File: src/rtl/theremin_oversampling_iserdes_period_measure.sv
// Theremin period meter: measures pitch and volume half-periods from oversampled
// deserialized input words and smooths each with a first-order IIR filter.

module theremin_period_channel #(
    parameter int PERIOD_BITS       = 16,
    parameter int DATA_BITS         = 28,
    parameter int FILTER_SHIFT_BITS = 8,
    parameter int OVERSAMPLE        = 8
) (
    input  logic                   CLK,
    input  logic                   RESET,
    input  logic [OVERSAMPLE-1:0]  SAMPLES,
    output logic [PERIOD_BITS-1:0] PERIOD_NOFILTER,
    output logic [DATA_BITS-1:0]   PERIOD_FILTERED
);

    localparam int IDX_BITS  = $clog2(OVERSAMPLE + 1);
    localparam int ACC_SHIFT = DATA_BITS - PERIOD_BITS - FILTER_SHIFT_BITS;
    localparam logic [PERIOD_BITS-1:0] PERIOD_MAX = '1;
    localparam logic [PERIOD_BITS:0]   OS_WIDE    = (PERIOD_BITS + 1)'(OVERSAMPLE);

    logic                   prev_sample;
    logic                   first_edge;
    logic                   walk_bit;
    logic [1:0]             edge_count;
    logic [IDX_BITS-1:0]    last_idx;
    logic [IDX_BITS-1:0]    prior_idx;
    logic [PERIOD_BITS-1:0] cnt;
    logic [PERIOD_BITS-1:0] cnt_next;
    logic [PERIOD_BITS-1:0] measured;
    logic [PERIOD_BITS:0]   first_sum;
    logic [PERIOD_BITS:0]   idle_sum;
    logic                   meas_valid;
    logic                   meas_valid_q;
    logic [DATA_BITS-1:0]   acc;
    logic [DATA_BITS-1:0]   acc_next;

    // Walk the word oldest-first; only the last two transitions matter, and
    // edge_count saturates at 2 since we only need to know "one" vs "several".
    always_comb begin
        walk_bit   = prev_sample;
        edge_count = 2'd0;
        last_idx   = '0;
        prior_idx  = '0;
        for (int i = 0; i < OVERSAMPLE; i++) begin
            if (SAMPLES[OVERSAMPLE-1-i] != walk_bit) begin
                prior_idx = last_idx;
                last_idx  = IDX_BITS'(i);
                if (edge_count != 2'd2) begin
                    edge_count = edge_count + 2'd1;
                end
            end
            walk_bit = SAMPLES[OVERSAMPLE-1-i];
        end
    end

    assign first_sum = {1'b0, cnt} + (PERIOD_BITS + 1)'(last_idx);
    assign idle_sum  = {1'b0, cnt} + OS_WIDE;

    // A lone transition closes the span carried over from earlier words;
    // with several, the reported span lies wholly inside this word.
    always_comb begin
        if (edge_count == 2'd1) begin
            measured = first_sum[PERIOD_BITS] ? PERIOD_MAX : first_sum[PERIOD_BITS-1:0];
        end else begin
            measured = PERIOD_BITS'(last_idx - prior_idx);
        end
        meas_valid = (edge_count != 2'd0) && !(first_edge && edge_count == 2'd1);
        if (edge_count == 2'd0) begin
            cnt_next = idle_sum[PERIOD_BITS] ? PERIOD_MAX : idle_sum[PERIOD_BITS-1:0];
        end else begin
            cnt_next = PERIOD_BITS'(OVERSAMPLE) - PERIOD_BITS'(last_idx);
        end
    end

    assign acc_next = acc - (acc >> FILTER_SHIFT_BITS)
                    + (DATA_BITS'(PERIOD_NOFILTER) << ACC_SHIFT);

    always_ff @(posedge CLK) begin
        if (RESET) begin
            prev_sample     <= 1'b0;
            first_edge      <= 1'b1;
            cnt             <= '0;
            PERIOD_NOFILTER <= '0;
            meas_valid_q    <= 1'b0;
            acc             <= '0;
        end else begin
            prev_sample  <= SAMPLES[0];
            cnt          <= cnt_next;
            meas_valid_q <= meas_valid;
            if (edge_count != 2'd0) begin
                first_edge <= 1'b0;
            end
            if (meas_valid) begin
                PERIOD_NOFILTER <= measured;
            end
            // NOFILTER doubles as the pipeline register feeding the filter.
            if (meas_valid_q) begin
                acc <= acc_next;
            end
        end
    end

    assign PERIOD_FILTERED = acc;

endmodule

module theremin_oversampling_iserdes_period_measure #(
    parameter int PITCH_PERIOD_BITS  = 16,
    parameter int VOLUME_PERIOD_BITS = 16,
    parameter int DATA_BITS          = 28,
    parameter int FILTER_SHIFT_BITS  = 8,
    parameter int OVERSAMPLE         = 8
) (
    input  logic                          CLK,
    input  logic                          RESET,
    input  logic [OVERSAMPLE-1:0]         PITCH_SAMPLES,
    input  logic [OVERSAMPLE-1:0]         VOLUME_SAMPLES,
    output logic [PITCH_PERIOD_BITS-1:0]  PITCH_PERIOD_NOFILTER,
    output logic [VOLUME_PERIOD_BITS-1:0] VOLUME_PERIOD_NOFILTER,
    output logic [DATA_BITS-1:0]          PITCH_PERIOD_FILTERED,
    output logic [DATA_BITS-1:0]          VOLUME_PERIOD_FILTERED
);

    theremin_period_channel #(
        .PERIOD_BITS      (PITCH_PERIOD_BITS),
        .DATA_BITS        (DATA_BITS),
        .FILTER_SHIFT_BITS(FILTER_SHIFT_BITS),
        .OVERSAMPLE       (OVERSAMPLE)
    ) pitch_channel (
        .CLK            (CLK),
        .RESET          (RESET),
        .SAMPLES        (PITCH_SAMPLES),
        .PERIOD_NOFILTER(PITCH_PERIOD_NOFILTER),
        .PERIOD_FILTERED(PITCH_PERIOD_FILTERED)
    );

    theremin_period_channel #(
        .PERIOD_BITS      (VOLUME_PERIOD_BITS),
        .DATA_BITS        (DATA_BITS),
        .FILTER_SHIFT_BITS(FILTER_SHIFT_BITS),
        .OVERSAMPLE       (OVERSAMPLE)
    ) volume_channel (
        .CLK            (CLK),
        .RESET          (RESET),
        .SAMPLES        (VOLUME_SAMPLES),
        .PERIOD_NOFILTER(VOLUME_PERIOD_NOFILTER),
        .PERIOD_FILTERED(VOLUME_PERIOD_FILTERED)
    );

endmodule

File: config.mk
export PLATFORM = asap7
export DESIGN_NAME = theremin_oversampling_iserdes_period_measure
export DESIGN_NICKNAME = d
export VERILOG_FILES = /design/src/rtl/theremin_oversampling_iserdes_period_measure.sv
export SDC_FILE = /design/constraint.sdc
export NUM_CORES = 1
export LEC_CHECK = 0
export ABC_AREA = 1
export CELL_PAD_IN_SITES_DETAIL_PLACEMENT = 1
export CELL_PAD_IN_SITES_GLOBAL_PLACEMENT = 1
export CORE_UTILIZATION = 51
export CORNER = TC
export DETAILED_ROUTE_END_ITERATION = 8
export DONT_BUFFER_PORTS = 1
export PLACE_DENSITY_LB_ADDON = 0.12
export SLEW_MARGIN = 10
export SYNTH_ARGS = -nofsm -noshare
export SYNTH_HDL_FRONTEND = slang
export SYNTH_SLANG_ARGS = --single-unit
File: constraint.sdc
# times in ps, capacitances in fF
create_clock -name CLK -period 600 [get_ports CLK]
set_input_delay 30 -clock CLK [delete_from_list [all_inputs] [get_ports CLK]]
set_output_delay 30 -clock CLK [all_outputs]
set_load 2 [all_outputs]
== Word level (Yosys, flattened, before mapping) ==
Index checks and enable logic that the tools add are counted.

* Bits in registers: 126
* Input port bits: 18
* Word-level logic and storage cells: 144

* Add/sub/neg operators: 26
* Equal/unequal tests: 32
* Mux-type cells: 64
* Reductions and logical operators: 10

{| class="wikitable"
|+ Operator list
! kind !! count
|-
| $mux W16 || 8
|-
| $mux W4 || 24
|-
| $add A28 B20 Y28 || 2
|-
| $mux W2 || 28
|-
| $sub A28 B20 Y28 || 2
|-
| $add A16 B4 Y17 || 2
|-
| $add A16 B4 Y17 const B || 2
|-
| $add A2 B1 Y2 const B || 12
|-
| $ne A2 B2 Y1 const B || 12
|-
| $ne A1 B1 Y1 || 16
|-
| $sub A4 B4 Y5 || 2
|-
| $sub A4 B4 Y5 const A || 2
|-
| $add A1 B1 Y2 const B || 2
|-
| $eq A2 B1 Y1 const B || 2
|-
| $logic_and A1 B1 Y1 || 4
|-
| $logic_not A2 Y1 || 2
|-
| $mux W1 || 4
|-
| $ne A1 B2 Y1 const B || 2
|-
| $reduce_bool A2 Y1 || 2
|-
| $logic_not A1 Y1 || 2
|}

== Longest topological paths before layout ==
Gate-level depths: netlist of the first run.

* Depth after elaboration: 27
* Gate-level depth with buffers: 16
* Depth with buffers taken out: 16

== Hierarchy ==
Synthesis of the first run repeated with hierarchy kept, for this count alone.

* Cell total of the unflattened synthesis: 1,458
* Area, all modules: 170.469 um2

{| class="wikitable"
|+ By module, submodules not included
! module !! instances !! cells each !! area an instance (um2) !! sequential area each (um2)
|-
| theremin_period_channel || 2 || 729 || 85.235 || 18.371
|}

== Least setup slack after synthesis of the first run ==
Ideal clock, no wire load.

* Path type: register to register
* From: register pitch_channel.acc[12], in the netlist pitch_channel.PERIOD_FILTERED[12]
* To: register pitch_channel.acc[18], in the netlist pitch_channel.PERIOD_FILTERED[18]
* Library setup time: 5.8 ps
* Arrival: 497.4 ps
* Data required time: 594.2 ps
* Setup slack: 96.9 ps
* Stages on the path, launching flop included: 17
* Buffers on the path: 0
* Cells stage by stage: DFFHQNx1 -> INVx1 -> FAx1 -> AND3x1 -> NOR2x1 -> AOI21x1 -> OAI21x1 -> FAx1 -> INVx1 -> NAND2x1 -> AO21x1 -> OA21x2 -> OA21x2 -> OAI21x1 -> AOI21x1 -> XNOR2x2 -> OA21x2

* Cells in the longest elaborated chain, start to end: 2

{| class="wikitable"
|+ Ends and longest elaborated chain
! item !! RTL line !! text
|-
| start: declaration || 35 || <nowiki>logic [DATA_BITS-1:0] acc;</nowiki>
|-
| start signal: assignment || 99 || <nowiki>acc <= acc_next;</nowiki>
|-
| $sub A28 B20 Y28 || 76 || <nowiki>assign acc_next = acc - (acc >> FILTER_SHIFT_BITS)</nowiki>
|-
| $add A28 B20 Y28 || 77 || <nowiki>+ (DATA_BITS'(PERIOD_NOFILTER) << ACC_SHIFT);</nowiki>
|}

Every way passes these cells.
A chain may end at the register's enable or synchronous reset.

== Final worst setup path of the first run ==
Same ends and word-level chain as after synthesis.

==> results of run 1 <==
==> kinds of logic (layout without fill, tap and decap cells) <==
kind of cell / count (synthesis) / count (layout) / share of synthesized area [%]
AO/OA/AOI/OAI: 414 / 414 / 27.7
XOR/XNOR: 138 / 138 / 13.6
adder cells (fa/ha/maj): 43 / 43 / 5.26
buffers and inverters: 273 / 287 / 8.12
flip-flops: 126 / 126 / 22.6
AND/OR/NAND/NOR: 402 / 402 / 22.7
==> area by class of cell <==
type	count	share of cell area [%]
multi-input combinational	997	65.5
sequential	126	21.4
inverter	240	6.16
clock buffer	26	3.64
tap	130	2.20
timing repair buffer	15	0.686
clock inverter	6	0.432
==> per-layer routing <==
metal	track usage [%]	up-vias	part of all wire [%]	routed length [um]
M6	0	0	0	0
M7	0	-	0	0
M3	22.3	414	48	1700
M2	26.2	6208	42	1460
M1	-	4394	-	-
M4	3.57	93	7.7	270
M5	2.11	0	2.2	78
==> worst max path at each step <==
stage,slack [ps],startpoint,cells past startpoint,to
detailed placement,56,pitch_channel.PERIOD_FILTERED[12]$_SDFFE_PP0P_,16,pitch_channel.PERIOD_FILTERED[18]$_SDFFE_PP0P_
global route,30,pitch_channel.PERIOD_FILTERED[12]$_SDFFE_PP0P_,16,pitch_channel.PERIOD_FILTERED[18]$_SDFFE_PP0P_
floorplan,97,pitch_channel.PERIOD_FILTERED[12]$_SDFFE_PP0P_,16,pitch_channel.PERIOD_FILTERED[18]$_SDFFE_PP0P_
finish,55,pitch_channel.PERIOD_FILTERED[12]$_SDFFE_PP0P_,16,pitch_channel.PERIOD_FILTERED[18]$_SDFFE_PP0P_
CTS,54,pitch_channel.PERIOD_FILTERED[12]$_SDFFE_PP0P_,16,pitch_channel.PERIOD_FILTERED[18]$_SDFFE_PP0P_
global placement,65,pitch_channel.PERIOD_FILTERED[12]$_SDFFE_PP0P_,16,pitch_channel.PERIOD_FILTERED[18]$_SDFFE_PP0P_
==> power by group through the flow <==
stage	Clock (W)	Combinational, W	Sequential [W]
3_5_place_dp	0	0.00191	0.000422
2_1_floorplan	0	0.00174	0.000411
3_3_place_gp	0	0.00190	0.000422
5_1_grt	0.000356	0.00201	0.000418
4_1_cts	0.000347	0.00192	0.000415
6_report	0.000343	0.00192	0.000414
==> per-stage QoR <==
stage / worst slack (ps) / instances
floorplan: 96.9 / 1396
global placement: 65.4 / 1499
detailed placement: 56.3 / 1499
CTS: 54.3 / 1540
global route: 29.7 / 1540
finish: 54.6 / 1540
==> state kept, by name (all words and copies together), names as in the netlist <==
name,cells
pitch_channel.PERIOD_FILTERED,28
volume_channel.PERIOD_NOFILTER,16
volume_channel.first_edge,1
volume_channel.meas_valid_q,1
pitch_channel.prev_sample,1
pitch_channel.meas_valid_q,1
volume_channel.prev_sample,1
pitch_channel.cnt,16
pitch_channel.PERIOD_NOFILTER,16
volume_channel.PERIOD_FILTERED,28
pitch_channel.first_edge,1
volume_channel.cnt,16
==> repair_timing <==
action | CTS | global route
hold buffers | 9 | 0
hold endpoints to repair | 48 | 0
endpoints found under the setup margin | 0 | 0
==> Yosys cell counts, types with 8 or more instances <==
master	number	share of area (%)
XNOR2x2	37	3.6
AND3x1	25	1.3
OA211x2	10	0.72
XOR2x2	100	9.9
FAx1	40	5.0
OR3x1	21	1.1
NOR2x1	93	5.0
NAND2x1	123	6.6
DFFHQNx1	126	23
OA21x2	131	8.2
BUFx2	26	1.2
AOI21x1	100	7.2
AO21x1	82	4.4
NAND3x1	8	0.79
INVx1	237	6.4
AND2x2	101	5.4
OAI21x1	65	4.7
==> worst register-to-register path: cells and delay by family (launching register included) <==
| kind | cells | stage delay, ps |
|---|---|---|
| AO/OA/AOI/OAI | 8 | 190 |
| adder cells (fa/ha/maj) | 2 | 112 |
| AND/OR/NAND/NOR | 3 | 81 |
| flip-flops | 1 | 62 |
| buffers and inverters | 2 | 61 |
| XOR/XNOR | 1 | 37 |
==> flow_metrics.py, run 1 <==
metrics = {
    "timing": {
        "fin_worst_skew_ps": 6.23,
        "tightest_slew_ps": 256,
        "report.final.setup_viol": 0,
        "tns_ps": 0,
        "fin_crit_ps": 545,
        "finalCritPeriodShare_pct": 90.9,
        "max_freq_mhz": 1830,
        "hold_viol": 0,
        "whs_ps": 8.54,
        "slew_headroom_pct": 20.1,
        "finalMaxSlewViolations": 0,
        "rsz0062_at_grt": "false",
    },
    "worst_setup_path": {
        "worstSetupEndpointType": "flip-flop",
        "crit_arrival_ps": 629,
        "r2r_setup_slack_ps": 55,
        "cp_top_family": "compound AO/OA/AOI/OAI gates",
        "worst-path-buf-inv": 2,
        "cp_slowest_cell": "FAx1",
        "worstPathMaxFanout": 3,
        "worstPathRequired_ps": 683,
        "r2r_end": "pitch_channel.PERIOD_FILTERED[18]$_SDFFE_PP0P_",
        "path_cells": "INVx1, FAx1, AND3x1, NOR2x1, AOI21x1, OAI21x1, FAx1, INVx1, NAND2x1, AO21x1, OA21x2, OA21x2, OAI21x1, AOI21x1, XNOR2x2, OA21x2",
        "cpPeakStageDelay_ps": 79,
        "ff2ff_path_depth": 16,
        "r2r-start": "pitch_channel.PERIOD_FILTERED[12]$_SDFFE_PP0P_",
        "crit_type": "reg -> reg",
        "cpMostUsedCell": "OA21x2",
        "start_kind": "flip-flop",
    },
    "pwr": {
        "switching_share_pct": 44.1,
        "worst_ir_drop_vdd_v": 0.00436,
        "finalPower_w": 0.00268,
        "clockPowerShare_pct": 12.8,
        "p_per_area_nw_per_um2": 15600,
        "cellInternalPower_w": 0.00150,
        "seqPwrFrac_pct": 15.4,
        "p_leak_nw": 142,
        "comb_power_share_pct": 71.7,
        "switchingPower_w": 0.00118,
    },
    "clock_tree": {
        "clk_pin_slew_ps": 17,
        "root_buffer": "BUFx4",
        "post-cts-setup-buffers": 0,
        "cts.sinks": 126,
        "clock_latency_ps": 87,
        "numCtsBuffers": 17,
        "cts-htree-levels": 4,
        "cts_buffer_depth": 2,
        "cts_tree": "done",
        "cts-resized-gates": 0,
    },
    "yosys": {
        "postSynth.asyncResetShare_pct": 0,
        "yosys_warnings": 1,
        "synthFlopType": "DFFHQNx1",
        "synth_seq_cells": 126,
        "yosysUniqueCellTypes": 43,
        "synth_cells": 1396,
        "ys_seq_area_share_pct": 22.6,
        "synth.avg_cell_area_um2": 0.117,
        "synth_nets": 1454,
        "netlist_area_um2": 163,
    },
    "place": {
        "portBuffers": 0,
        "gp_congestion": 0.592,
        "dp.final_hpwl_mm": 2.83,
        "dpl-instance-area_um2": 164,
    },
    "floorplanning": {
        "fp.dieArea_um2": 394,
        "boundaryPins": 106,
        "core_area_um2": 313,
        "die-height_um": 19.9,
        "initial_core_util_pct": 52.0,
        "die_w_um": 19.9,
        "rows": 65,
    },
    "cells_and_area": {
        "final_area_um2": 172,
        "layout-drive-gt1-share_pct": 32.3,
        "seq_area_um2": 36.7,
        "final_common_cell": "INVx1",
        "fin_util_pct": 55.0,
        "fin_nets": 1455,
        "layout_common_cells": "INVx1, OA21x2, DFFHQNx1, NAND2x1, AND2x2",
        "antenna_cells": 0,
        "area_delta_synth_final_pct": 5.75,
        "multi_input_area_um2": 113,
        "fillers": 2297,
    },
    "global_routing": {
        "grt_use_total_pct": 11.2,
        "grt_pass1_vias": 10700,
        "grt_max_degree": 40,
        "overflow": 0,
        "grt_pass1_wl_mm": 5.56,
    },
    "drt": {
        "first_iter_violations": 231,
        "wirelength_mm": 3.51,
        "vias": 11100,
        "wl_per_cell_um": 2.28,
        "dr.pass1.iters": 4,
        "drc": 0,
        "ant_nets": 0,
        "vias_per_cell": 7.21,
    },
    "flow_run": {
        "drv_cap": 0,
    },
    "min_path": {
        "holdPathStages": 5,
        "hp-class": "in -> reg",
        "whs_endpoint": "volume_channel.PERIOD_NOFILTER[2]$_SDFFE_PP0P_",
        "worstHoldStart": "VOLUME_SAMPLES[1]",
    },
    "status": {
        "status": "finished, final reports clean",
    },
}
(Power assumes the default switching activity.)
==> run 2, diff against run 1 <==
==> constraint.sdc (replaced) <==
# times in ps, capacitances in fF
create_clock -name CLK -period 600 [get_ports CLK]
set_input_delay 0 -clock CLK [delete_from_list [all_inputs] [get_ports CLK]]
set_output_delay 0 -clock CLK [all_outputs]
set_load 2 [all_outputs]
==> run 2 against run 1 <==
Effect of this change:
- cell count rose by 1.0%
- utilization grew 0.37 points
- clock-buffer cell count unchanged
- cell area grew 0.68%
- non-clock buffer count increased by 16
- global-route usage is 0.099 points higher
- first-iteration DRC count increased by 8.2%
- fmax shrank 0.35%
- via count increased by 0.34%
- flip-flop and latch count unchanged
- highest routed layer unchanged
==> flow_metrics.py, run 2 (synthesized netlist as in run 1, its figures left out) <==
metrics = {
    "clock_tree": {
        "post-cts-setup-buffers": 0,
        "clk_pin_slew_ps": 17,
        "cts_tree": "done",
        "numCtsBuffers": 17,
        "cts-htree-levels": 4,
        "root_buffer": "BUFx4",
        "cts.sinks": 126,
        "clock_latency_ps": 86,
        "cts_buffer_depth": 2,
    },
    "timing": {
        "hold_viol": 0,
        "max_freq_mhz": 1830,
        "rsz0062_at_grt": "false",
        "tns_ps": 0,
        "report.final.setup_viol": 0,
        "finalMaxSlewViolations": 0,
        "slew_headroom_pct": 20.2,
        "fin_crit_ps": 547,
        "tightest_slew_ps": 255,
        "finalCritPeriodShare_pct": 91.2,
        "fin_worst_skew_ps": 6.40,
        "whs_ps": 4.24,
    },
    "floorplanning": {
        "rows": 65,
        "boundaryPins": 106,
        "core_area_um2": 313,
        "die-height_um": 19.9,
        "fp.dieArea_um2": 394,
        "initial_core_util_pct": 52.0,
        "die_w_um": 19.9,
    },
    "cells_and_area": {
        "fillers": 2296,
        "final_common_cell": "INVx1",
        "area_delta_synth_final_pct": 6.47,
        "fin_nets": 1471,
        "layout-drive-gt1-share_pct": 33.0,
        "layout_common_cells": "INVx1, OA21x2, DFFHQNx1, NAND2x1, AND2x2",
        "antenna_cells": 0,
    },
    "worst_setup_path": {
        "cpPeakStageDelay_ps": 79,
        "cp_top_family": "compound AO/OA/AOI/OAI gates",
        "worstPathRequired_ps": 683,
        "worstPathMaxFanout": 3,
        "cp_slowest_cell": "FAx1",
        "crit_type": "reg -> reg",
        "cp-startpoint": "pitch_channel.PERIOD_FILTERED[12]$_SDFFE_PP0P_",
        "worst-path-buf-inv": 2,
        "start_kind": "flip-flop",
        "cpMostUsedCell": "OA21x2",
        "r2r-start": "pitch_channel.PERIOD_FILTERED[12]$_SDFFE_PP0P_",
        "crit_arrival_ps": 630,
        "worstSetupEndpointType": "flip-flop",
        "path_cells": "INVx1, FAx1, AND3x1, NOR2x1, AOI21x1, OAI21x1, FAx1, INVx1, NAND2x1, AO21x1, OA21x2, OA21x2, OAI21x1, AOI21x1, XNOR2x2, OA21x2",
    },
    "pwr": {
        "worst_ir_drop_vdd_v": 0.00437,
        "p_leak_nw": 143,
        "p_per_area_nw_per_um2": 15500,
    },
    "drt": {
        "vias": 11100,
        "drc": 0,
        "wirelength_mm": 3.53,
        "wl_per_cell_um": 2.27,
        "vias_per_cell": 7.16,
        "dr.pass1.iters": 4,
        "ant_nets": 0,
        "first_iter_violations": 250,
    },
    "global_routing": {
        "grt_use_total_pct": 11.3,
        "grt_pass1_wl_mm": 5.63,
        "grt_pass1_vias": 10700,
        "overflow": 0,
        "grt_max_degree": 41,
    },
    "place": {
        "portBuffers": 0,
        "dp.final_hpwl_mm": 2.83,
        "gp_congestion": 0.592,
    },
    "min_path": {
        "worstHoldStart": "VOLUME_SAMPLES[6]",
        "hp-class": "in -> reg",
    },
    "flow_run": {
        "drv_cap": 0,
    },
    "status": {
        "status": "finished, final reports clean",
    },
}
[run 2: cell count changes in the layout (fill, tap and decap cells not counted)]
cell / delta
BUFx2: +16
[run 2: layout make-up]
cell class / instances / area, um^2 / area share (%)
Multi-Input combinational cell: 997 / 113 / 65.1
Inverter: 240 / 10.6 / 6.12
Clock buffer: 26 / 6.25 / 3.61
Tap cell: 130 / 3.79 / 2.19
Clock inverter: 6 / 0.744 / 0.429
Timing Repair Buffer: 31 / 2.35 / 1.36
Sequential cell: 126 / 36.7 / 21.2
[run 2: routing by layer]
| metal | share of wire (%) | routed length (um) | vias to the layer above | track usage [%] |
|---|---|---|---|---|
| M3 | 49 | 1730 | 395 | 22.6 |
| M6 | 0 | 0 | 0 | 0 |
| M7 | 0 | 0 | - | 0 |
| M1 | - | - | 4427 | - |
| M4 | 7.4 | 263 | 93 | 3.45 |
| M2 | 41 | 1460 | 6232 | 26.5 |
| M5 | 2.2 | 78 | 0 | 2.11 |
[run 2: repair_timing]
item,4_1_cts,5_1_grt
hold buffers,25,0
hold endpoints to repair,56,0
resized for setup,0,0
[run 2: metrics by stage]
stage | setup WS (ps) | total power [W] | instances | utilization [%] | instance area [um^2]
2_1_floorplan | 96.9 | 0.00215 | 1396 | - | 163
3_3_place_gp | 65.4 | 0.00232 | 1499 | 52.6 | 164
3_5_place_dp | 56.3 | 0.00233 | 1499 | 52.6 | 164
4_1_cts | 54.3 | 0.00269 | 1556 | 55.4 | 173
5_1_grt | 29.7 | 0.00279 | 1556 | 55.4 | 173
6_report | 52.7 | 0.00268 | 1556 | 55.4 | 173
[run 2: worst register-to-register path: stages, from the launching register on]
cell and delay [ps]:
DFFHQNx1 62, INVx1 37, FAx1 80, AND3x1 40
NOR2x1 23, AOI21x1 23, OAI21x1 21, FAx1 33
INVx1 25, NAND2x1 18, AO21x1 28, OA21x2 32
OA21x2 29, OAI21x1 16, AOI21x1 17, XNOR2x2 37
OA21x2 23
[run 2: final timing paths]
path | end | slack, ps | cells after the start
hold reg to reg | pitch_channel.PERIOD_FILTERED[2]$_SDFFE_PP0P_ | 59 | 1
hold / removal | volume_channel.first_edge$_SDFFE_PP1P_ | 4 | 5
setup / recovery | pitch_channel.PERIOD_FILTERED[18]$_SDFFE_PP0P_ | 53 | 16
setup reg to reg | pitch_channel.PERIOD_FILTERED[18]$_SDFFE_PP0P_ | 53 | 16
[run 2: power breakdown]
group	switching, W	internal (W)	leakage (nW)
registers	0.0000690	0.000345	28.2
clock network	0.000117	0.000227	10.2
logic	0.000994	0.000927	104
==> run 3, diff against run 2 <==
--- a/config.mk
+++ b/config.mk
@@ -8,8 +8,9 @@
 export ABC_AREA = 1
 export CELL_PAD_IN_SITES_DETAIL_PLACEMENT = 1
 export CELL_PAD_IN_SITES_GLOBAL_PLACEMENT = 1
-export CORE_UTILIZATION = 51
+export CORE_UTILIZATION = 46
 export CORNER = TC
+export CTS_BUF_LIST = BUFx16f_ASAP7_75t_R
 export DETAILED_ROUTE_END_ITERATION = 8
 export DONT_BUFFER_PORTS = 1
 export PLACE_DENSITY_LB_ADDON = 0.12
==> constraint.sdc (replaced) <==
# times in ps, capacitances in fF
create_clock -name CLK -period 485 [get_ports CLK]
set_input_delay 0 -clock CLK [delete_from_list [all_inputs] [get_ports CLK]]
set_output_delay 0 -clock CLK [all_outputs]
set_load 2 [all_outputs]
==> run 3 against run 2 <==
Effect of this change:
- sequential power is 22% higher
- clock skew is 0.071 ps higher
- first-iteration DRC count is 43% lower
- utilization is 5.0 points lower
- total power is 29% higher
- combinational power is 29% higher
- worst setup slack worse by 52 ps
- clock-buffer cell count is 6 lower
- critical path depth stayed put
- worst hold slack worse by 0.23 ps
- largest cell class unchanged
- largest power group unchanged
==> flow_metrics.py, run 3 (synthesized netlist as in run 1, its figures left out) <==
metrics = {
    "worst_setup_path": {
        "critical_path_cell_count": 16,
        "worst-path-buf-inv": 2,
        "cp_top_family": "compound AO/OA/AOI/OAI gates",
        "worstPathRequired_ps": 539,
        "start_kind": "flip-flop",
        "worstSetupEndpointType": "flip-flop",
        "path_cells": "INVx2, FAx1, AND3x1, NOR2x1, AOI21x1, OAI21x1, FAx1, INVx1, NAND2x1, AO21x1, OA21x2, OA21x2, OAI21x1, AOI21x1, XNOR2x2, OA21x2",
        "cpMostUsedCell": "OA21x2",
        "cp_slowest_cell": "FAx1",
        "ff2ff_path_depth": 16,
        "crit_type": "reg -> reg",
        "crit_arrival_ps": 538,
        "worstPathMaxFanout": 3,
        "cpPeakStageDelay_ps": 68,
    },
    "cells_and_area": {
        "antenna_cells": 0,
        "area_delta_synth_final_pct": 8.20,
        "final_area_um2": 176,
        "final_common_cell": "INVx1",
        "fin_util_pct": 50.4,
        "layout_common_cells": "INVx1, OA21x2, DFFHQNx1, NAND2x1, AND2x2",
        "fillers": 2454,
        "fin_nets": 1494,
        "layout-drive-gt1-share_pct": 34.1,
    },
    "pwr": {
        "p_leak_nw": 148,
        "worst_ir_drop_vdd_v": 0.00458,
        "clockPowerShare_pct": 13.2,
        "cellInternalPower_w": 0.00194,
        "comb_power_share_pct": 72.1,
        "p_per_area_nw_per_um2": 19600,
        "switchingPower_w": 0.00150,
        "seqPwrFrac_pct": 14.7,
        "switching_share_pct": 43.6,
    },
    "drt": {
        "first_iter_violations": 142,
        "dr.pass1.iters": 4,
        "vias": 11300,
        "wirelength_mm": 3.66,
        "vias_per_cell": 7.12,
        "ant_nets": 0,
        "drc": 0,
        "wl_per_cell_um": 2.31,
    },
    "floorplanning": {
        "fp.dieArea_um2": 433,
        "boundaryPins": 106,
        "initial_core_util_pct": 46.6,
        "die_w_um": 20.8,
        "rows": 69,
        "die-height_um": 20.8,
        "core_area_um2": 349,
    },
    "status": {
        "status": "finished, final reports clean",
    },
    "place": {
        "portBuffers": 0,
        "dp.final_hpwl_mm": 2.95,
        "place_ws_ps": -10.3,
        "gp_congestion": 0.596,
        "dpl-instance-area_um2": 167,
    },
    "clock_tree": {
        "clock_latency_ps": 62,
        "root_buffer": "BUFx16f",
        "cts-htree-levels": 4,
        "clk_pin_slew_ps": 13,
        "cts.sinks": 126,
        "cts-resized-gates": 0,
        "cts_buffer_depth": 2,
        "numCtsBuffers": 17,
        "cts_tree": "done",
    },
    "global_routing": {
        "grt_pass1_wl_mm": 5.72,
        "grt_pass1_vias": 10900,
        "overflow": 0,
        "grt_max_degree": 40,
        "grt_use_total_pct": 10.5,
    },
    "timing": {
        "fin_worst_skew_ps": 6.47,
        "finalMaxSlewViolations": 0,
        "rsz0062_at_grt": "true",
        "finalCritPeriodShare_pct": 99.9,
        "setup_ws_ps": 0.474,
        "report.final.setup_viol": 0,
        "hold_viol": 0,
        "tns_ps": 0,
        "whs_ps": 4.01,
        "fin_crit_ps": 485,
        "max_freq_mhz": 2060,
        "tightest_slew_ps": 252,
        "slew_headroom_pct": 21.2,
    },
    "min_path": {
        "holdPathStages": 5,
        "hp-class": "in -> reg",
    },
    "flow_run": {
        "drv_cap": 0,
    },
}
==> run 3: worst paths after layout <==
path | from | endpoint | slack (ps)
min reg2reg | pitch_channel.PERIOD_FILTERED[2]$_SDFFE_PP0P_ | pitch_channel.PERIOD_FILTERED[2]$_SDFFE_PP0P_ | 58
min | VOLUME_SAMPLES[0] | volume_channel.PERIOD_NOFILTER[2]$_SDFFE_PP0P_ | 4
max reg2reg | pitch_channel.PERIOD_FILTERED[12]$_SDFFE_PP0P_ | pitch_channel.PERIOD_FILTERED[18]$_SDFFE_PP0P_ | 0.5
max | pitch_channel.PERIOD_FILTERED[12]$_SDFFE_PP0P_ | pitch_channel.PERIOD_FILTERED[18]$_SDFFE_PP0P_ | 0.5
==> run 3: power by group through the flow <==
stage,clock (W),sequential (W),combinational (W)
3_3_place_gp,0,0.000514,0.00241
5_1_grt,0.000473,0.000511,0.00260
6_report,0.000456,0.000505,0.00248
3_5_place_dp,0,0.000514,0.00242
2_1_floorplan,0,0.000508,0.00215
4_1_cts,0.000461,0.000506,0.00246
==> run 3: layout make-up <==
cell class | instances | area (um^2) | area share [%]
Clock buffer | 20 | 6.42 | 3.64
Clock inverter | 11 | 0.933 | 0.530
Timing Repair Buffer | 54 | 4.56 | 2.59
Inverter | 240 | 10.6 | 6.03
Multi-Input combinational cell | 997 | 113 | 64.0
Tap cell | 138 | 4.02 | 2.29
Sequential cell | 126 | 36.7 | 20.9
==> run 3: repair_timing <==
action                                  in CTS  in global routing
endpoints found under the setup margin       3                  5
hold buffers                                11                  0
endpoints found under the hold margin       49                  0
pin swaps                                    4                  6
setup buffers                                8                  6
==> run 3: metal layers <==
metal | vias up | GRT usage [%] | wire (um) | part of all wire, %
M1 | 4476 | - | - | -
M2 | 6347 | 24.5 | 1570 | 43
M3 | 369 | 21.0 | 1770 | 48
M4 | 96 | 3.42 | 253 | 6.9
M5 | 0 | 1.87 | 75 | 2.0
M6 | 0 | 0 | 0 | 0
M7 | - | 0 | 0 | 0
==> run 3: worst min-delay path, cell delays in order <==
cell     delay [ps]
XOR2x2           27
OAI22x1          10
AND3x1           18
NOR2x1           12
AOI21x1          10
==> run 3: stage by stage <==
stage / total power, W / instances
final: 0.00344 / 1586
after detailed placement: 0.00293 / 1530
after global placement: 0.00292 / 1530
after global routing: 0.00359 / 1586
after floorplan: 0.00266 / 1396
after CTS: 0.00343 / 1580
